==> src/rtl/fir_pkg.sv <==
// Shared constants, FSM state type and default coefficient set for the fir_mac16 filter.
// The default coefficients are a 16-tap moving average. Each coefficient is 16, so the sum is 256 (unity gain in Q8).
package fir_pkg;

    localparam int TAPS       = 16;
    localparam int COEF_W     = 9;
    localparam int ADC_OFFSET = 512;

    typedef enum logic [1:0] {
        IDLE,
        MAC,
        ROUND
    } state_t;

    localparam logic [TAPS-1:0][COEF_W-1:0] DEFAULT_COEF = {TAPS{9'd16}};

endpackage

==> src/rtl/fir_coef_rom.sv <==
// Combinational coefficient lookup for the serial MAC.
// A designed low-pass can replace this table without touching the datapath.
module fir_coef_rom #(
    parameter int TAPS   = 16,
    parameter int COEF_W = 9
) (
    input  logic [$clog2(TAPS)-1:0] k,
    output logic signed [COEF_W-1:0] coef
);

    always_comb begin
        coef = COEF_W'($signed(fir_pkg::DEFAULT_COEF[k]));
    end

endmodule

==> src/rtl/fir_mac16.sv <==
// Serial-MAC FIR stage: one multiply-accumulate per clock over a circular history, then round and saturate.
// Optional macro FIR_MAC16_BYPASS_EN adds a bypass input that passes samples straight through.
module fir_mac16 #(
    parameter int TAPS   = fir_pkg::TAPS,
    parameter int COEF_W = fir_pkg::COEF_W,
    parameter int ACC_W  = 24
) (
    input  logic       sysclk,
    input  logic       rst_n,
    input  logic       data_valid,
    input  logic [9:0] data_in,
    output logic [9:0] data_out,
    output logic       out_valid,
    output logic       busy,
    output logic       overrun
`ifdef FIR_MAC16_BYPASS_EN
    ,
    input  logic       bypass
`endif
);
    import fir_pkg::*;

    localparam int PW   = $clog2(TAPS);
    localparam int PRDW = 11 + COEF_W;
    localparam logic [PW-1:0]           K_LAST   = PW'(TAPS - 1);
    localparam logic signed [ACC_W-1:0] RND_HALF = ACC_W'(128);
    localparam logic signed [ACC_W-1:0] Y_MAX    = ACC_W'(511);
    localparam logic signed [ACC_W-1:0] Y_MIN    = -ACC_W'(512);

    state_t                  state_q, state_d;
    logic [PW-1:0]           wp_q, wp_d;
    logic [PW-1:0]           k_q, k_d;
    logic signed [ACC_W-1:0] acc_q, acc_d;
    logic signed [10:0]      hist_q [TAPS];
    logic signed [10:0]      hist_d [TAPS];
    logic [9:0]              data_out_q, data_out_d;
    logic                    out_valid_q, out_valid_d;
    logic                    overrun_q, overrun_d;

    logic                    bypass_act;
    logic signed [10:0]      s_in;
    logic [PW-1:0]           rd_idx;
    logic signed [COEF_W-1:0] coef_k;
    logic signed [PRDW-1:0]  prod;
    logic signed [ACC_W-1:0] rnd_sum;
    logic signed [ACC_W-1:0] y_full;
    logic signed [10:0]      y_sat;

`ifdef FIR_MAC16_BYPASS_EN
    assign bypass_act = bypass;
`else
    assign bypass_act = 1'b0;
`endif

    fir_coef_rom #(
        .TAPS   (TAPS),
        .COEF_W (COEF_W)
    ) u_coef_rom (
        .k    (k_q),
        .coef (coef_k)
    );

    // wp already points past the newest sample while in MAC, hence the extra -1.
    always_comb begin
        s_in    = $signed({1'b0, data_in}) - 11'sd512;
        rd_idx  = wp_q - PW'(1) - k_q;
        prod    = hist_q[rd_idx] * coef_k;
        rnd_sum = acc_q + RND_HALF;
        y_full  = rnd_sum >>> 8;
        if (y_full > Y_MAX) begin
            y_sat = 11'sd511;
        end else if (y_full < Y_MIN) begin
            y_sat = -11'sd512;
        end else begin
            y_sat = y_full[10:0];
        end
    end

    always_comb begin
        state_d     = state_q;
        wp_d        = wp_q;
        k_d         = k_q;
        acc_d       = acc_q;
        hist_d      = hist_q;
        data_out_d  = data_out_q;
        out_valid_d = 1'b0;
        overrun_d   = overrun_q;

        case (state_q)
            IDLE: begin
                if (data_valid) begin
                    hist_d[wp_q] = s_in;
                    wp_d         = wp_q + PW'(1);
                    if (bypass_act) begin
                        data_out_d  = data_in;
                        out_valid_d = 1'b1;
                    end else begin
                        acc_d   = '0;
                        k_d     = '0;
                        state_d = MAC;
                    end
                end
            end
            MAC: begin
                acc_d = acc_q + ACC_W'(prod);
                k_d   = k_q + PW'(1);
                if (k_q == K_LAST) begin
                    state_d = ROUND;
                end
            end
            ROUND: begin
                data_out_d  = 10'(y_sat + 11'sd512);
                out_valid_d = 1'b1;
                state_d     = IDLE;
            end
            default: state_d = IDLE;
        endcase

        if (data_valid && (state_q != IDLE)) begin
            overrun_d = 1'b1;
        end
    end

    always_ff @(posedge sysclk or negedge rst_n) begin
        if (!rst_n) begin
            state_q     <= IDLE;
            wp_q        <= '0;
            k_q         <= '0;
            acc_q       <= '0;
            hist_q      <= '{default: '0};
            data_out_q  <= 10'(ADC_OFFSET);
            out_valid_q <= 1'b0;
            overrun_q   <= 1'b0;
        end else begin
            state_q     <= state_d;
            wp_q        <= wp_d;
            k_q         <= k_d;
            acc_q       <= acc_d;
            hist_q      <= hist_d;
            data_out_q  <= data_out_d;
            out_valid_q <= out_valid_d;
            overrun_q   <= overrun_d;
        end
    end

    assign data_out  = data_out_q;
    assign out_valid = out_valid_q;
    assign busy      = (state_q != IDLE);
    assign overrun   = overrun_q;

endmodule
==> config.mk <==
export PLATFORM = asap7
export DESIGN_NAME = fir_mac16
export DESIGN_NICKNAME = d
export VERILOG_FILES = /design/src/rtl/fir_pkg.sv /design/src/rtl/fir_coef_rom.sv /design/src/rtl/fir_mac16.sv
export SDC_FILE = /design/constraint.sdc
export NUM_CORES = 1
export LEC_CHECK = 0
export BUFFER_PORTS_ARGS = -buffer_cell BUFx2_ASAP7_75t_R
export CORE_MARGIN = 1.2
export CORE_UTILIZATION = 55
export CORNER = WC
export DETAILED_ROUTE_END_ITERATION = 12
export PLACE_DENSITY = 0.81
export SYNTH_ARGS = -nofsm -noshare
export SYNTH_HDL_FRONTEND = slang
export SYNTH_SLANG_ARGS = --single-unit
==> constraint.sdc <==
# times in ps, capacitances in fF
create_clock -name sysclk -period 1430 [get_ports sysclk]
set_clock_uncertainty 20 [all_clocks]
set_input_delay 71.5 -clock sysclk [delete_from_list [all_inputs] [get_ports sysclk]]
set_output_delay 71.5 -clock sysclk [all_outputs]
set_load 2 [all_outputs]
==> asap7_excerpts/config.mk <==
# Excerpt of asap7/config.mk
# A value set with ?= is a default, which the design's own settings replace.
export DONT_USE_CELLS          = *x1p*_ASAP7* *xp*_ASAP7*
export DONT_USE_CELLS          += SDF* ICG*
export IO_PLACER_H             ?= M4
export IO_PLACER_V             ?= M5
export PLACE_DENSITY ?= 0.60
export MIN_ROUTING_LAYER       ?= M2
export MIN_CLK_ROUTING_LAYER   ?= M4
export MAX_ROUTING_LAYER       ?= M7
==> asap7_excerpts/tech.lef <==
# Excerpt of asap7/lef/asap7_tech_1x_201209.lef
LAYER M2
  TYPE ROUTING ;
  DIRECTION HORIZONTAL ;
  WIDTH 0.018 ;
  PITCH 0.045 0.036 ;
END M2
LAYER M3
  TYPE ROUTING ;
  DIRECTION VERTICAL ;
  PITCH 0.036 ;
  WIDTH 0.018 ;
END M3
LAYER M4
  TYPE ROUTING ;
  DIRECTION HORIZONTAL ;
  PITCH 0.048 ;
  WIDTH 0.024 ;
END M4
LAYER M5
  TYPE ROUTING ;
  DIRECTION VERTICAL ;
  PITCH 0.048 ;
  WIDTH 0.024 ;
END M5
LAYER M6
  TYPE ROUTING ;
  DIRECTION HORIZONTAL ;
  PITCH 0.064 ;
  WIDTH 0.032 ;
END M6
LAYER M7
  TYPE ROUTING ;
  DIRECTION VERTICAL ;
  PITCH 0.064 ;
  WIDTH 0.032 ;
  TYPE ROUTING ;
  DIRECTION VERTICAL ;
END M7
# Excerpt of asap7/lef/asap7sc7p5t_28_R_1x_220121a.lef
SITE asap7sc7p5t
  CLASS CORE ;
  SIZE 0.054 BY 0.270 ;
END asap7sc7p5t
==> asap7_excerpts/setRC.tcl <==
# Excerpt of asap7/setRC.tcl
# kohm/um and fF/um, for estimates until the routed wires are extracted.
set_layer_rc -layer M2 -resistance 4.62311E-02 -capacitance 1.84542E-01
set_layer_rc -layer M3 -resistance 3.63251E-02 -capacitance 1.53955E-01
set_layer_rc -layer M4 -resistance 2.03083E-02 -capacitance 1.89434E-01
set_layer_rc -layer M5 -resistance 1.93005E-02 -capacitance 1.71593E-01
set_layer_rc -layer M6 -resistance 1.18619E-02 -capacitance 1.76146E-01
set_layer_rc -layer M7 -resistance 1.25311E-02 -capacitance 1.47030E-01
set_wire_rc -signal -resistance 3.23151E-02 -capacitance 1.73323E-01
set_wire_rc -clock -resistance 5.13971E-02 -capacitance 1.44549E-01
==> asap7_excerpts/cells.lib <==
/* An excerpt, not the whole library; the values are those that the flow read. It holds, for a
   selection of cell families, the type with the most instances after synthesis of run 1. It also
   covers part of the worst setup path after layout of run 1. Delay tables are given for some arcs
   of that path. All files have the units and conditions of the first. Everything else is left out.
   */
/* asap7/lib/NLDM/asap7sc7p5t_AO_RVT_SS_nldm_211120.lib.gz */
library (asap7sc7p5t_AO_RVT_SS_nldm_211120) {
  delay_model : table_lookup;
  capacitive_load_unit (1,ff);
  leakage_power_unit : "1pW";
  time_unit : "1ps";
  voltage_unit : "1V";
  input_threshold_pct_fall : 50;
  input_threshold_pct_rise : 50;
  nom_temperature : 100;
  nom_voltage : 0.63;
  output_threshold_pct_fall : 50;
  output_threshold_pct_rise : 50;
  slew_lower_threshold_pct_fall : 10;
  slew_lower_threshold_pct_rise : 10;
  slew_upper_threshold_pct_fall : 90;
  slew_upper_threshold_pct_rise : 90;
  operating_conditions (PVT_0P63V_100C) {
    process : 1;
    temperature : 100;
    voltage : 0.63;
  }
  cell (AO21x1_ASAP7_75t_R) {
    area : 0.08748;
    leakage_power () {
      value : 1595.57;
    }
    pin (Y) {
      direction : output;
      function : "(A1 * A2) + (B)";
      max_capacitance : 46.08;
    }
    pin (A1) {
      direction : input;
      capacitance : 0.514506;
    }
    pin (A2) {
      direction : input;
      capacitance : 0.528252;
    }
    pin (B) {
      direction : input;
      capacitance : 0.529141;
    }
  }
}
/* asap7/lib/NLDM/asap7sc7p5t_INVBUF_RVT_SS_nldm_220122.lib.gz */
library (asap7sc7p5t_INVBUF_RVT_SS_nldm_211120) {
  lu_table_template (delay_template_7x7_x1) {
    variable_1 : input_net_transition;
    variable_2 : total_output_net_capacitance;
  }
  cell (BUFx6f_ASAP7_75t_R) {
    area : 0.1458;
    pin (Y) {
      direction : output;
      function : "A";
      max_capacitance : 184.32;
      timing () {
        related_pin : "A";
        timing_sense : positive_unate;
        timing_type : combinational;
        cell_fall (delay_template_7x7_x1) {
          index_1 ("5, 10, 20, 40, 80, 160, 320");
          index_2 ("2.88, 5.76, 11.52, 23.04, 46.08, 92.16, 184.32");
          values ( \
            "23.4347, 26.8166, 32.4494, 42.4492, 61.4884, 99.0754, 174.014", \
            "25.3251, 28.6431, 34.2268, 44.2316, 63.2571, 100.827, 175.808", \
            "28.8082, 32.1925, 37.8381, 47.8333, 66.8814, 104.484, 179.415", \
            "35.6888, 39.0962, 44.7122, 54.6717, 73.7153, 111.175, 186.126", \
            "45.8207, 49.4843, 55.4354, 65.6246, 84.6795, 122.125, 197.015", \
            "59.1864, 63.2342, 69.599, 80.1976, 99.4632, 136.81, 211.456", \
            "76.2117, 80.7925, 87.8708, 99.0524, 118.571, 156.154, 230.7" \
          );
        }
      }
    }
    pin (A) {
      direction : input;
      capacitance : 1.11924;
    }
  }
  cell (INVx2_ASAP7_75t_R) {
    area : 0.05832;
    pin (Y) {
      direction : output;
      function : "!A";
      max_capacitance : 92.16;
      timing () {
        related_pin : "A";
        timing_sense : negative_unate;
        timing_type : combinational;
        cell_rise (delay_template_7x7_x1) {
          index_1 ("5, 10, 20, 40, 80, 160, 320");
          index_2 ("1.44, 2.88, 5.76, 11.52, 23.04, 46.08, 92.16");
          values ( \
            "9.24584, 13.9292, 23.2217, 41.7422, 78.5059, 152.194, 299.513", \
            "10.9434, 15.7006, 24.985, 43.476, 80.2601, 153.899, 301.223", \
            "14.43, 19.3887, 28.6687, 47.0249, 83.9176, 157.628, 304.745", \
            "19.1038, 26.0429, 36.1645, 54.5015, 91.3986, 164.954, 312.827", \
            "25.2373, 34.8508, 49.1032, 69.9361, 106.631, 179.957, 326.987", \
            "33.0349, 46.119, 65.9546, 95.3076, 137.415, 210.504, 357.275", \
            "42.7588, 60.8245, 88.3944, 128.872, 187.182, 271.311, 419" \
          );
        }
      }
    }
    pin (A) {
      direction : input;
      capacitance : 1.10936;
    }
  }
}
/* asap7/lib/NLDM/asap7sc7p5t_SEQ_RVT_SS_nldm_220123.lib */
library (asap7sc7p5t_SEQ_RVT_SS_nldm_220123) {
  cell (DFFASRHQNx1_ASAP7_75t_R) {
    area : 0.37908;
    leakage_power () {
      value : 4004.39;
    }
    pin (QN) {
      direction : output;
      function : "IQN";
      max_capacitance : 46.08;
    }
    pin (CLK) {
      direction : input;
      capacitance : 0.433982;
    }
    pin (D) {
      direction : input;
      capacitance : 0.527811;
    }
    pin (RESETN) {
      direction : input;
      capacitance : 0.704025;
    }
    pin (SETN) {
      direction : input;
      capacitance : 1.02641;
    }
    ff (IQN,IQNN) {
      clear : "!SETN";
      clocked_on : "CLK";
      next_state : "!D";
      preset : "!RESETN";
    }
  }
}
/* asap7/lib/NLDM/asap7sc7p5t_SIMPLE_RVT_SS_nldm_211120.lib.gz */
library (asap7sc7p5t_SIMPLE_RVT_SS_nldm_211120) {
  lu_table_template (delay_template_7x7_x1) {
    variable_1 : input_net_transition;
    variable_2 : total_output_net_capacitance;
  }
  cell (NAND2x1_ASAP7_75t_R) {
    area : 0.08748;
    leakage_power () {
      value : 1019.9;
    }
    pin (Y) {
      direction : output;
      function : "(!A) + (!B)";
      max_capacitance : 46.08;
    }
    pin (A) {
      direction : input;
      capacitance : 0.924899;
    }
    pin (B) {
      direction : input;
      capacitance : 0.924444;
    }
  }
  cell (NAND3x1_ASAP7_75t_R) {
    area : 0.16038;
    pin (Y) {
      direction : output;
      function : "(!A) + (!B) + (!C)";
      max_capacitance : 46.08;
      timing () {
        related_pin : "C";
        timing_sense : negative_unate;
        timing_type : combinational;
        cell_rise (delay_template_7x7_x1) {
          index_1 ("5, 10, 20, 40, 80, 160, 320");
          index_2 ("0.72, 1.44, 2.88, 5.76, 11.52, 23.04, 46.08");
          values ( \
            "20.6002, 25.4855, 35.0148, 53.7367, 90.8322, 164.727, 312.306", \
            "22.3286, 27.2082, 36.7622, 55.5866, 92.689, 166.535, 314.151", \
            "25.7117, 30.7018, 40.155, 58.9851, 96.0636, 169.894, 317.38", \
            "33.1053, 38.0944, 47.6489, 66.283, 103.368, 177.393, 324.697", \
            "45.269, 51.6593, 62.7538, 81.597, 118.848, 191.951, 339.475", \
            "62.1968, 71.0444, 86.0838, 110.443, 149.049, 222.959, 369.684", \
            "87.4786, 99.1038, 119.175, 151.965, 203.76, 284.816, 431.469" \
          );
        }
      }
    }
    pin (A) {
      direction : input;
      capacitance : 1.2053;
    }
    pin (B) {
      direction : input;
      capacitance : 1.17111;
    }
    pin (C) {
      direction : input;
      capacitance : 1.11928;
    }
  }
}
# Use of the excerpt's cells after synthesis of run 1
# synth_cells_by_type
cell_type	count	total_area_um2
DFFASRHQNx1	202	76.574
NAND2x1	147	12.860
AO21x1	130	11.372
NAND3x1	7	1.123
INVx2	3	0.175
BUFx6f	1	0.146
types not in the excerpt (37)	896	87.290
total	1386	189.540

# Slew, load and delay along the final worst setup path of run 1
# With extracted wires. A load is pins plus wire; the timer also models wire resistance, so a delay can differ from the table's value at that load.
# layout_path_start
kind	reg2reg
launch_clock_arrival_ps	146.8
# layout_path_arcs
cell_type	arc	edges	input_wire_delay_ps	in_slew_ps	output_load_fF	cell_delay_ps
DFFASRHQNx1	CLK->QN	rise->fall	0.0	21.4	8.03	142.9
INVx2	A->Y	fall->rise	0.8	112.4	5.18	52.4
FAx1	A->SN	rise->fall	0.4	67.0	2.35	123.4
BUFx6f	A->Y	fall->fall	0.2	116.1	54.41	75.9
BUFx2	A->Y	fall->fall	40.1	164.9	15.40	104.1
AND3x1	B->Y	fall->fall	1.2	90.7	0.53	41.5
OR5x1	E->Y	fall->fall	0.0	13.1	2.21	85.4
AOI221x1	B1->Y	fall->rise	0.2	44.7	0.60	26.2
AO21x1	B->Y	rise->rise	0.0	45.5	4.31	55.1
AND2x2	A->Y	rise->rise	0.9	69.7	1.46	42.9
FAx1	CI->CON	rise->fall	0.1	19.8	3.31	47.9
NOR2x1	B->Y	fall->rise	0.3	81.3	1.77	37.1
INVx1	A->Y	rise->fall	0.1	49.2	0.87	20.6
AO211x2	C->Y	fall->fall	0.0	20.9	0.66	35.6
AND4x1	D->Y	fall->fall	0.1	13.6	3.10	39.1
AO222x2	C2->Y	fall->fall	0.3	37.4	2.66	75.7
OA21x2	A1->Y	fall->fall	0.3	32.1	3.10	48.6
OR5x1	E->Y	fall->fall	0.4	26.6	1.91	85.3
NAND3x1	C->Y	fall->rise	0.3	40.3	0.60	32.3
AO221x1	B1->Y	rise->rise	0.0	32.5	0.61	41.3
# layout_path_end
arrival_time_ps	1405.9
t_required_ps	1519.8
path_slack_ps	113.9

==> results of run 1 <==
==> layer usage <==
layer | vias to the layer above | share of wire (%) | global-route usage, %
M7 | - | 0 | 0
M6 | 0 | 0 | 0
M5 | 0 | 1.6 | 1.31
M4 | 70 | 13 | 2.37
M3 | 1082 | 52 | 24.6
M2 | 7824 | 33 | 26.8
M1 | 5025 | - | -
==> how the worst max path moves through the flow <==
| stage | slack [ps] | startpoint | depth (start not counted) | to |
|---|---|---|---|---|
| 6_report | 114 | wp_q[1]$_DFFE_PN0P_ | 19 | acc_q[19]$_DFFE_PN0P_ |
| 5_1_grt | 73 | wp_q[1]$_DFFE_PN0P_ | 19 | acc_q[19]$_DFFE_PN0P_ |
| 4_1_cts | 147 | wp_q[1]$_DFFE_PN0P_ | 19 | acc_q[21]$_DFFE_PN0P_ |
| 3_5_place_dp | 156 | wp_q[1]$_DFFE_PN0P_ | 19 | acc_q[19]$_DFFE_PN0P_ |
| 3_3_place_gp | 174 | wp_q[1]$_DFFE_PN0P_ | 19 | acc_q[21]$_DFFE_PN0P_ |
| 2_1_floorplan | 216 | wp_q[0]$_DFFE_PN0P_ | 23 | acc_q[19]$_DFFE_PN0P_ |
==> registers in the layout, indices dropped and copies added, names as in the netlist <==
name	count
overrun	1
data_out	10
out_valid	1
hist_q	160
k_q	4
acc_q	20
state_q	2
wp_q	4
==> cells by family after synthesis <==
family / after synthesis
compound gates: 418
xor+xnor: 38
fa+ha+maj: 3
buf+inv: 229
flops: 202
other cells: 1
simple gates: 495
==> worst min-delay path, stage by stage <==
cell and delay (ps):
BUFx2_ASAP7_75t_R 19, BUFx2_ASAP7_75t_R 23, BUFx2_ASAP7_75t_R 24, BUFx8_ASAP7_75t_R 31, BUFx8_ASAP7_75t_R 51
==> timing repair <==
item,in CTS,in global routing
hold buffers,31,5
setup buffers,0,0
setup endpoints to repair,0,0
hold endpoints to repair,225,19
==> area by class of cell <==
| type | instances | area, um2 |
|---|---|---|
| fill | 1685 | 131 |
| inverter | 121 | 5.35 |
| multi-input combinational | 954 | 99.5 |
| clock inverter | 2 | 0.146 |
| timing repair buffer | 83 | 6.42 |
| tap | 136 | 3.97 |
| sequential | 202 | 76.6 |
| tie | 202 | 8.84 |
| clock buffer | 44 | 7.04 |
==> through the flow <==
step                      hold slack, ps  worst slack [ps]  util (%)
after floorplan                     8.66               216         -
after detailed placement            63.7               156      58.4
after global placement              63.0               174      58.4
after CTS                         0.0631               147      61.2
after global routing                2.43              73.3      61.3
final                               7.51               114      61.3
==> Yosys cell counts (9+ instances only) <==
cell type and count:
DFFASRHQNx1_ASAP7_75t_R 202, OR5x1_ASAP7_75t_R 16, NAND2x1_ASAP7_75t_R 147, OR2x2_ASAP7_75t_R 10, AOI21x1_ASAP7_75t_R 18, BUFx2_ASAP7_75t_R 100, INVx1_ASAP7_75t_R 118, OR4x1_ASAP7_75t_R 14
NOR3x1_ASAP7_75t_R 9, AND3x1_ASAP7_75t_R 100, AND2x2_ASAP7_75t_R 30, AO32x1_ASAP7_75t_R 9, OR3x1_ASAP7_75t_R 57, NOR2x1_ASAP7_75t_R 78, OAI21x1_ASAP7_75t_R 22, AO21x1_ASAP7_75t_R 130
AOI22x1_ASAP7_75t_R 12, OA211x2_ASAP7_75t_R 55, XNOR2x2_ASAP7_75t_R 28, AND4x1_ASAP7_75t_R 20, OA21x2_ASAP7_75t_R 122
==> results.txt, run 1 <==
The flow ran to the end, and the final reports show no timing, DRC or antenna violations. Routability-driven placement finished with a final weighted congestion of 0.577. The clock latency on the worst-skew pair came out at 149 ps.

In this run the standard cell core region covers 339 um2. For this run, the number of standard cells in the final layout without fillers is 1744. For the iteration-0 DRC count of the detailed router, the log shows 403.

26 I/O pins were placed. Of the cells placed in the final design, the portion with a size suffix greater than 1 is 26.0%. The routed layout has 14000 vias. Setup repair after global routing left no endpoint under its margin. For this run, the register share of the synthesized area comes to 40.4%. After detailed routing, the wire length on M2 is 1390 um. After detailed routing, the M3 layer carries 2190 um of wire.

The die width came out at 21.0 um. In this run the mean area of a mapped cell was 0.137 um2. After Yosys synthesis, XOR and XNOR cells account for 3.23% of the synthesized area. Cell chosen for the clock root: BUFx4_ASAP7_75t_R.

In this run the worst path has a maximum fanout of 69. Among all stages on the critical path, the largest delay is contributed by DFFASRHQNx1_ASAP7_75t_R. The library cells used most frequently in the layout, excluding fill and tap cells, are DFFASRHQNx1_ASAP7_75t_R, TIEHIx1_ASAP7_75t_R, NAND2x1_ASAP7_75t_R. The most common flop cell mapped by yosys is DFFASRHQNx1_ASAP7_75t_R. Height of the die: 21.0 um. The sum of negative setup slack is 0 ps, and the buffer levels on the longest clock path is 3. The final hold violation count is 0.

The adder and majority gate portion of the synthesized area was 0.285%; the HPWL after detailed placement was 2820 um. The final critical delay including setup and external delays works out to 1316 ps. TritonCTS built the clock tree. The final cycle utilization of the critical path was 92.0%.

Input and output buffers added on the ports amount to 25. By area, the combinational part of the netlist is dominated by compound AO/OA/AOI/OAI gates. The reported max-cap violation count is 0, and the total number of yosys warnings is 1. The first global-routing pass estimated 6530 um of wire. Headroom to the max-slew limit came out at 9.98%.

The floorplan step defined a die boundary enclosing 439 um2. The finished cells cover 208 um2. Derived from the worst setup path, the maximum achievable clock frequency is 760 MHz.

Global routing consumed, over all layers together, 11.4% of the routing resources. Among cell families on the critical path, the largest total delay comes from simple AND/OR/NAND/NOR gates. For this configuration, the core starts out at a cell density of 55.9%.

Area fraction of the dominant cell type after synthesis: 40.4%. Clock-pin slew was measured on the worst setup and hold paths at 23 ps. On the worst path, the slowest cell contributes a delay of 143 ps.

The complex-gate fraction of the synthesized area is 24.9%. The M4 routed wirelength is 566 um. The initialized floorplan defines 68 standard-cell rows.

The min-delay analysis places its worst path in the category in2async. The cell count after synthesis came out at 1386. Setup violations remaining at the end of the flow were counted as 0.

The register bit total from synthesis was 202. The count of pins over their slew limit is 0, and the number of antenna repair diodes is 0. The worst setup path is launched from a flip-flop. The synthesized design spends more area on one cell type than any other, namely DFFASRHQNx1_ASAP7_75t_R. The clock drives 202 sinks. The detailed-route vias per instance was 8.03. The critical path is of the reg2reg type.

The worst register-to-register path has a depth of 19. The worst reg2reg path endpoint is acc_q[19]$_DFFE_PN0P_. After detailed placement, the total cell area comes to 198 um2.

The arrival time of the worst setup path came out at 1406 ps. In this run, CTS created clock tree buffers numbering 26. For this block, the routed nets add up to 4220 um of wire. The tools report the number of nets in the finished design as 1605. In this run the cell area of the synthesized design comes to 190 um2.

Slew at the pin with the worst max-slew slack: 288 ps. Global routing finished with a remaining overflow of 0. The signal on the critical path passes through INVx2 > FAx1 > BUFx6f > BUFx2 > AND3x1 > OR5x1 > AOI221x1 > AO21x1 > AND2x2 > FAx1 > NOR2x1 > INVx1 > AO211x2 > AND4x1 > AO222x2 > OA21x2 > OR5x1 > NAND3x1 > AO221x1.

The tools report the origin of the critical flop-to-flop path as wp_q[1]$_DFFE_PN0P_. The tools report the number of detailed-routing iterations run before antenna repair as 4. In this run the remaining antenna-violating nets after routing total 0. The critical path endpoint category is a flip-flop. The internal reg-to-reg setup slack was 114 ps; the pin count of the biggest net entering global routing was 70. Average routed wire per standard cell: 2.42 um. By area the synthesized netlist is led by DFFASRHQNx1_ASAP7_75t_R, NAND2x1_ASAP7_75t_R, OA21x2_ASAP7_75t_R, AO21x1_ASAP7_75t_R, AND3x1_ASAP7_75t_R. Relative to the synthesized area, the layout overhead comes to 9.67%. Synthesis instantiated 43 different standard cells from the library. The buffering stage count on the worst path with inverters included was 4; the number of global-route vias before repair was 12300. The share of synthesized registers carrying an async set or reset is 100%.

For this run, design rule violations remaining after detail routing come to 0. The share of synthesized cell area in and, or, nand and nor gates works out to 24.1%. The deepest level of the CTS H-tree came out at 1.

Data on the critical path is required at its endpoint by 1520 ps. Cell count after placement: 1662.
Power of run 1 is left out: the tool's default activity adds up to more than one toggle a clock period on the data nets, which glitch-free logic cannot reach.
==> run 2: changes to the inputs <==
Settings changed: CAP_MARGIN set to 20, CORE_UTILIZATION 55 to 40, PLACE_DENSITY 0.81 to 0.64.
==> run 2 against run 1 <==
Compared with the run above:
- utilization fell by 18 points
- die area rose by 33%
- design area shrank 1.5%
- register-to-register slack gained 59 ps
- worst setup slack improved by 59 ps
- hold slack lost 6.6 ps
- wire length rose by 6.9%
- sequential share of layout area increased by 0.55 points
==> results.txt, run 2 (synthesized netlist as in run 1, its figures left out) <==
The arrival time of the worst setup path was 1344 ps (was 1406 ps). The origin of the critical flop-to-flop path is wp_q[0]$_DFFE_PN0P_ (was wp_q[1]$_DFFE_PN0P_). The detailed-route vias per instance came out at 8.03 (about the same).

HPWL after detailed placement: 3020 um (was 2820 um). The deepest level of the CTS H-tree was 1 (unchanged). The number of nets in the finished design is 1563 (was 1605), and the count of pins over their slew limit is 0 (unchanged). The wire length of the first global-routing pass is 6810 um (was 6530 um), and the fill cell instance count of the final layout is 2355 (was 1685). The fraction of final layout cells with drive strength greater than 1 is 23.5% (was 26.0%).

The number of flip-flops in the largest register was 160 (unchanged); the global route total overflow was 0 (unchanged). The logs give 199 um2 (was 198 um2) for the post-placement cell area and 22.2% (was 26.8%) for the M2 usage. The slew at the pin with the worst max-slew slack is 234 ps (was 288 ps). For the final hold violation count, the log shows 0 (unchanged).

Setup repair after global routing left no endpoint under its margin. The count of antenna-violating nets left after detailed routing came out at 0 (unchanged). The relative slew slack was 26.7% (was 9.98%).

The height of the die was 24.2 um (was 21.0 um). The number of antenna repair diodes was 0 (unchanged). The M4 global-route usage was 1.43% (was 2.37%). The number of detailed-routing iterations run before antenna repair was 4 (unchanged). Clock latency on the worst-skew pair: 119 ps (was 149 ps). The worst hold-check path type was in2async (unchanged).

The DRC violation count after routing is 0 (unchanged), and the reported max-cap violation count is 0 (unchanged). The launching element type of the critical path is a flip-flop (unchanged). The pin count of the biggest net entering global routing is 88 (was 70), and the die width is 24.2 um (was 21.0 um).

The M3 layer usage reported by global route came out at 19.1% (was 24.6%). The die footprint is 584 um2 (was 439 um2). Register ranked first by flip-flop count: hist_q (unchanged). The logs give 0.899 ps (was 7.51 ps) for the worst hold slack across all endpoints and 26 (unchanged) for the number of top-level pins.

Most used routing layer in global routing: M2 (unchanged). The routability congestion estimate from global placement is 0.565 (was 0.577). The final cycle utilization of the critical path came out at 87.9% (was 92.0%). The core area came out at 469 um2 (was 339 um2). The worst reg2reg path endpoint was acc_q[21]$_DFFE_PN0P_ (was acc_q[19]$_DFFE_PN0P_). The clock transition at the registers of the reported paths was 23 ps (about the same); the detailed-routed wire length on M3 was 2270 um (was 2190 um). The run gives 76.6 um2 (unchanged) as the sequential cell area.

Post-layout instance area: 205 um2 (was 208 um2). The M4 routed wirelength was 413 um (was 566 um); the all-layer global routing usage was 9.04% (was 11.4%). The sum of routed wire segments on M2 is 1730 um (was 1390 um), and the final number of setup-violating endpoints is 0 (unchanged). For the timing-limited maximum frequency, the log shows 796 MHz (was 760 MHz). Most used cells in the layout excluding fill and tap cells: DFFASRHQNx1_ASAP7_75t_R, TIEHIx1_ASAP7_75t_R, NAND2x1_ASAP7_75t_R (unchanged). The total clock buffers created by CTS is 14 (was 26), and the internal reg-to-reg setup slack is 173 ps (was 114 ps). The critical path endpoint category is a flip-flop (unchanged). The top fanout value on the critical path was 67 (was 69).

The layout overhead on the synthesized area is 8.05% (was 9.67%). The count of non-filler cells in the finished layout is 1716 (was 1744). The flow ran to the end, and the final reports show no timing, DRC or antenna violations. The logs give 313 (was 403) for the iteration-0 DRC count of the detailed router and 40.4% (was 55.9%) for the effective utilization at floorplan. The sum of negative setup slack was 0 ps (unchanged). The type of the worst setup path was reg2reg (unchanged).

The final critical delay including setup and external delays came out at 1257 ps (was 1316 ps). The cell chosen for the clock root is BUFx8_ASAP7_75t_R (was BUFx4_ASAP7_75t_R). The logs give 3 (unchanged) for the buffer levels on the longest clock path and 12000 (was 12300) for the number of global-route vias before repair.

The tools report the number of clock sinks seen by CTS as 202 (unchanged). The number of cells on the worst reg-to-reg path is 20 (was 19), and the port buffer count is 25 (unchanged). The routed wire length was 4510 um (was 4220 um); the cell count after placement was 1687 (was 1662).

The detailed-route via count is 13800 (was 14000). The required time of the critical path is 1517 ps (was 1520 ps). The tools report the cell row count as 80 (was 68).

The tools report the multi-input gate area in the final layout as 99.5 um2 (unchanged). TritonCTS built the clock tree. The average routed wire per standard cell came out at 2.63 um (was 2.42 um).
run 2: cell types whose count changed in the layout (fill, tap and decap cells not counted), sizes merged:
cell | before | now
BUF | 127 | 75
run 2: layout make-up:
cell class                 instances  area share, %
tie                              202           4.31
tap                              160           2.28
sequential                       202           37.4
clock buffer                      22           2.61
timing repair buffer              53           2.10
inverter                         121           2.61
clock inverter                     2         0.0925
multi-input combinational        954           48.6
run 2: how the worst max path moves through the flow:
stage / slack, ps / endpoint / from
after floorplan: 216 / acc_q[19]$_DFFE_PN0P_ / wp_q[0]$_DFFE_PN0P_
after global placement: 190 / acc_q[21]$_DFFE_PN0P_ / wp_q[0]$_DFFE_PN0P_
after detailed placement: 178 / acc_q[21]$_DFFE_PN0P_ / wp_q[0]$_DFFE_PN0P_
after CTS: 172 / acc_q[21]$_DFFE_PN0P_ / wp_q[0]$_DFFE_PN0P_
after global routing: 127 / acc_q[21]$_DFFE_PN0P_ / wp_q[0]$_DFFE_PN0P_
final: 173 / acc_q[21]$_DFFE_PN0P_ / wp_q[0]$_DFFE_PN0P_
run 2: timing repair:
item                                   4_1_cts  5_1_grt
endpoints found under the hold margin       77        0
setup buffers                                0        0
hold buffers                                 5        0
run 2: per-stage QoR:
stage	util, %	worst slack [ps]
floorplan	-	216
global placement	42.4	190
detailed placement	42.4	178
CTS	43.7	172
global route	43.7	127
finish	43.7	173
run 2: worst max-delay path, cell delays in order (launching register included):
cell and delay, ps:
DFFASRHQNx1_ASAP7_75t_R 94, INVx1_ASAP7_75t_R 45, AND2x2_ASAP7_75t_R 43, FAx1_ASAP7_75t_R 124, BUFx6f_ASAP7_75t_R 84, OA211x2_ASAP7_75t_R 96
OR4x1_ASAP7_75t_R 64, AO21x1_ASAP7_75t_R 45, AND2x2_ASAP7_75t_R 41, XNOR2x2_ASAP7_75t_R 39, AND2x2_ASAP7_75t_R 33, FAx1_ASAP7_75t_R 63
NOR2x1_ASAP7_75t_R 45, INVx1_ASAP7_75t_R 23, AO211x2_ASAP7_75t_R 35, AND4x1_ASAP7_75t_R 64, AO222x2_ASAP7_75t_R 51, NAND2x1_ASAP7_75t_R 20
AO222x2_ASAP7_75t_R 78, OA211x2_ASAP7_75t_R 65, OR3x1_ASAP7_75t_R 45
run 2: layer usage:
layer | share of wire (%) | vias to the layer above
M1 | - | 4932
M2 | 38 | 7946
M3 | 50 | 810
M4 | 9.2 | 83
M5 | 2.1 | 0
M6 | 0 | 0
M7 | 0 | -
Power of run 2 is left out for the same reason.
==> run 3: changes to the inputs <==
Settings changed: ABC_AREA set to 1.
==> run 3 against run 2 <==
Compared with the run above:
- maximum frequency up 1.9%
- final cell count up 12%
- non-clock buffer count up 12
- design area up 7.6%
- flip-flop and latch count unchanged
- count of clock-buffer cells in the layout down 1
- utilization about the same
- synthesized cell count up 13%
- first-iteration DRC count down 24%
- register-to-register slack better by 23 ps
- highest routed layer unchanged
==> results.txt, run 3 <==
The flow ran to the end, and the final reports show no timing, DRC or antenna violations. The number of antenna repair diodes is 0 (unchanged), and the M2 usage is 21.7% (was 22.2%). Cell count of the worst hold path: 2. The most used standard cell by instance count after synthesis was NOR2x1_ASAP7_75t_R (was DFFASRHQNx1_ASAP7_75t_R). The all-layer global routing usage is 8.46% (was 9.04%). The clock latency on the worst-skew pair was 121 ps (was 119 ps). M3 layer usage reported by global route: 16.9% (was 19.1%). The cell chosen for the clock root was BUFx8_ASAP7_75t_R (unchanged). The tools report the total clock buffers created by CTS as 14 (unchanged).

The tools report the routability congestion estimate from global placement as 0.580 (was 0.565). The logs give 4340 um (was 4510 um) for the routed wire length and 6800 um (was 6810 um) for the wire length of the first global-routing pass. Fraction of final layout cells with drive strength greater than 1: 10.1% (was 23.5%). The most common cell after layout, fill and taps aside is NOR2x1_ASAP7_75t_R.

The slew at the pin with the worst max-slew slack was 249 ps (was 234 ps). The most common flop cell mapped by yosys is DFFASRHQNx1_ASAP7_75t_R (unchanged). The critical path endpoint category was a flip-flop (unchanged). The deepest level of the CTS H-tree was 1 (unchanged).

The detailed-route vias per instance came out at 7.16 (was 8.03). The run gives 505 um2 (was 469 um2) as the core area. The timing-limited maximum frequency was 811 MHz (was 796 MHz); the final critical delay including setup and external delays was 1233 ps (was 1257 ps). The run gives 3 (unchanged) as the buffer levels on the longest clock path.

The number of global-route vias before repair was 12400 (was 12000); the effective utilization at floorplan was 40.5% (was 40.4%). The clock transition at the registers of the reported paths is 23 ps (about the same). Top cells by area, synth: DFFASRHQNx1_ASAP7_75t_R, AOI21x1_ASAP7_75t_R, NOR2x1_ASAP7_75t_R, OAI21x1_ASAP7_75t_R, AO21x1_ASAP7_75t_R (was DFFASRHQNx1_ASAP7_75t_R, NAND2x1_ASAP7_75t_R, OA21x2_ASAP7_75t_R, AO21x1_ASAP7_75t_R, AND3x1_ASAP7_75t_R). Required time of the critical path: 1491 ps (was 1517 ps). The die footprint was 625 um2 (was 584 um2). Launching element type of the critical path: a flip-flop (unchanged). The logs give 26 (unchanged) for the number of top-level pins and 0 ps (unchanged) for the sum of negative setup slack. Setup repair after global routing left no endpoint under its margin. The top fanout value on the critical path works out to 31 (was 67).

Reported max-cap violation count: 0 (unchanged). The average routed wire per standard cell is 2.26 um (was 2.63 um), and the number of cells on the worst reg-to-reg path is 21 (was 20). Count of pins over their slew limit: 0 (unchanged). The detailed-route via count is 13800 (about the same), and the number of flip-flops in the largest register is 160 (unchanged). The total number of yosys warnings is 1 (unchanged), and the cell row count is 83 (was 80).

The average instance area after synthesis is 0.130 um2 (was 0.137 um2), and the final hold violation count is 0 (unchanged). The tools report the smallest setup slack after layout as 197 ps (was 173 ps). The M4 global-route usage is 1.40% (was 1.43%), and the port buffer count is 25 (unchanged). DRC violation count after routing: 0 (unchanged). The logs give 3080 um (was 3020 um) for the HPWL after detailed placement and 0 (unchanged) for the count of antenna-violating nets left after detailed routing. Commonest cells in the netlist: NOR2x1_ASAP7_75t_R, DFFASRHQNx1_ASAP7_75t_R, INVx1_ASAP7_75t_R (was DFFASRHQNx1_ASAP7_75t_R, NAND2x1_ASAP7_75t_R, AO21x1_ASAP7_75t_R). The tools report the count of different cell masters after synthesis as 31 (was 43). The register bit total from synthesis came out at 202 (unchanged). The die width was 25.0 um (was 24.2 um); the share of synthesized registers carrying an async set or reset was 100% (unchanged). The pin count of the biggest net entering global routing is 82 (was 88), and the share of synthesized area occupied by flip-flops and latches is 37.5% (was 40.4%).

Register ranked first by flip-flop count: hist_q (unchanged). The global route total overflow is 0 (unchanged). For the fill cell instance count of the final layout, the log shows 2531 (was 2355). The worst hold-check path type is in2reg (was in2async).

For the iteration-0 DRC count of the detailed router, the log shows 239 (was 313). Most used cells in the layout excluding fill and tap cells: NOR2x1_ASAP7_75t_R, DFFASRHQNx1_ASAP7_75t_R, TIEHIx1_ASAP7_75t_R (was DFFASRHQNx1_ASAP7_75t_R, TIEHIx1_ASAP7_75t_R, NAND2x1_ASAP7_75t_R). The number of detailed-routing iterations run before antenna repair came out at 4 (unchanged). The height of the die came out at 25.0 um (was 24.2 um). The type of the worst setup path is reg2reg (unchanged).

The most used routing layer in global routing is M2 (unchanged). Layout overhead on the synthesized area: 7.90% (was 8.05%). The post-CTS setup repair buffer count was 0 (unchanged); the post-synthesis instance area was 204 um2 (was 190 um2).

The logs give 1764 (was 1563) for the number of nets in the finished design and 1295 ps (was 1344 ps) for the arrival time of the worst setup path. The pre-CTS setup slack is 211 ps (was 178 ps), and the area fraction of the dominant cell type after synthesis is 37.5% (was 40.4%). TritonCTS built the clock tree. Final cycle utilization of the critical path: 86.3% (was 87.9%). Cell taking the most area after synthesis: DFFASRHQNx1_ASAP7_75t_R (unchanged).

The number of clock sinks seen by CTS came out at 202 (unchanged). The run gives 1573 (was 1386) as the cell count after synthesis. The run gives 22.1% (was 26.7%) as the relative slew slack.

The run gives 10 (was 5) as the number of buffers inserted for hold repair after clock tree synthesis. The tools report the final number of setup-violating endpoints as 0 (unchanged).
run 3: cell count changes in the layout (fill, tap and decap cells not counted), sizes merged, moves of 19 or more:
cell / change
AOI21: +164
NOR2: +151
OAI21: +136
OA21: -118
INV: +82
AND3: -73
AO21: +58
OA211: -55
OR3: -54
XOR2: +33
XNOR2: -28
AND4: -19
run 3: metal layers:
metal	vias to the layer above	routed length [um]
M2	7827	1760
M6	0	0
M7	-	0
M5	0	78
M3	704	2110
M4	43	397
M1	5204	-
run 3: worst max-delay path, cell delays in order, from the launching register on:
cell	delay (ps)
DFFASRHQNx1_ASAP7_75t_R	165
INVx1_ASAP7_75t_R	96
NAND2x1_ASAP7_75t_R	42
INVx1_ASAP7_75t_R	27
FAx1_ASAP7_75t_R	127
INVx3_ASAP7_75t_R	137
BUFx2_ASAP7_75t_R	97
NOR2x1_ASAP7_75t_R	37
OAI21x1_ASAP7_75t_R	18
AOI21x1_ASAP7_75t_R	20
OAI21x1_ASAP7_75t_R	51
NAND2x2_ASAP7_75t_R	48
NAND2x1_ASAP7_75t_R	40
XOR2x2_ASAP7_75t_R	51
INVx1_ASAP7_75t_R	27
NOR2x1_ASAP7_75t_R	33
INVx1_ASAP7_75t_R	22
NOR2x1_ASAP7_75t_R	24
AOI21x1_ASAP7_75t_R	24
OAI21x1_ASAP7_75t_R	23
AND2x2_ASAP7_75t_R	34
OAI21x1_ASAP7_75t_R	17
run 3: final timing paths:
check / startpoint / end / slack, ps
worst max register to register: wp_q[0]$_DFFE_PN0P_ / acc_q[22]$_DFFE_PN0P_ / 197
worst max-delay path: wp_q[0]$_DFFE_PN0P_ / acc_q[22]$_DFFE_PN0P_ / 197
min in group asynchronous: rst_n / hist_q[135]$_DFFE_PN0P_ / 25
max in group asynchronous: rst_n / hist_q[61]$_DFFE_PN0P_ / 1087
worst min-delay path: data_in[4] / hist_q[59]$_DFFE_PN0P_ / 4
worst min register to register: data_out[9]$_DFFE_PN1P_ / data_out[9]$_DFFE_PN1P_ / 74
run 3: cell type report:
| cell class | instances | area [um2] | area share (%) |
|---|---|---|---|
| Multi-Input combinational cell | 1060 | 109 | 49.6 |
| Sequential cell | 202 | 76.6 | 34.8 |
| Inverter | 204 | 9.03 | 4.10 |
| Tie cell | 202 | 8.84 | 4.01 |
| Timing Repair Buffer | 65 | 5.61 | 2.55 |
| Clock buffer | 21 | 5.23 | 2.38 |
| Tap cell | 166 | 4.84 | 2.20 |
| Clock inverter | 3 | 0.802 | 0.364 |
run 3: per-stage QoR:
step | hold WS, ps | cells | instance area (um2) | util, %
final | 3.51 | 1923 | 220 | 43.7
after global routing | 0.513 | 1923 | 220 | 43.7
after CTS | 0.0933 | 1920 | 220 | 43.5
after detailed placement | 74.9 | 1886 | 213 | 42.2
after global placement | 74.4 | 1886 | 213 | 42.2
after floorplan | 8.66 | 1774 | 213 | -
run 3: cells by family after synthesis:
logic type	Yosys count	synth area share, %
buf+inv	310	8.91
xor+xnor	43	3.38
compound gates	558	29.6
other cells	1	0.0214
flops	202	37.5
simple gates	457	20.4
fa+ha+maj	2	0.200
Power of run 3 is left out for the same reason.
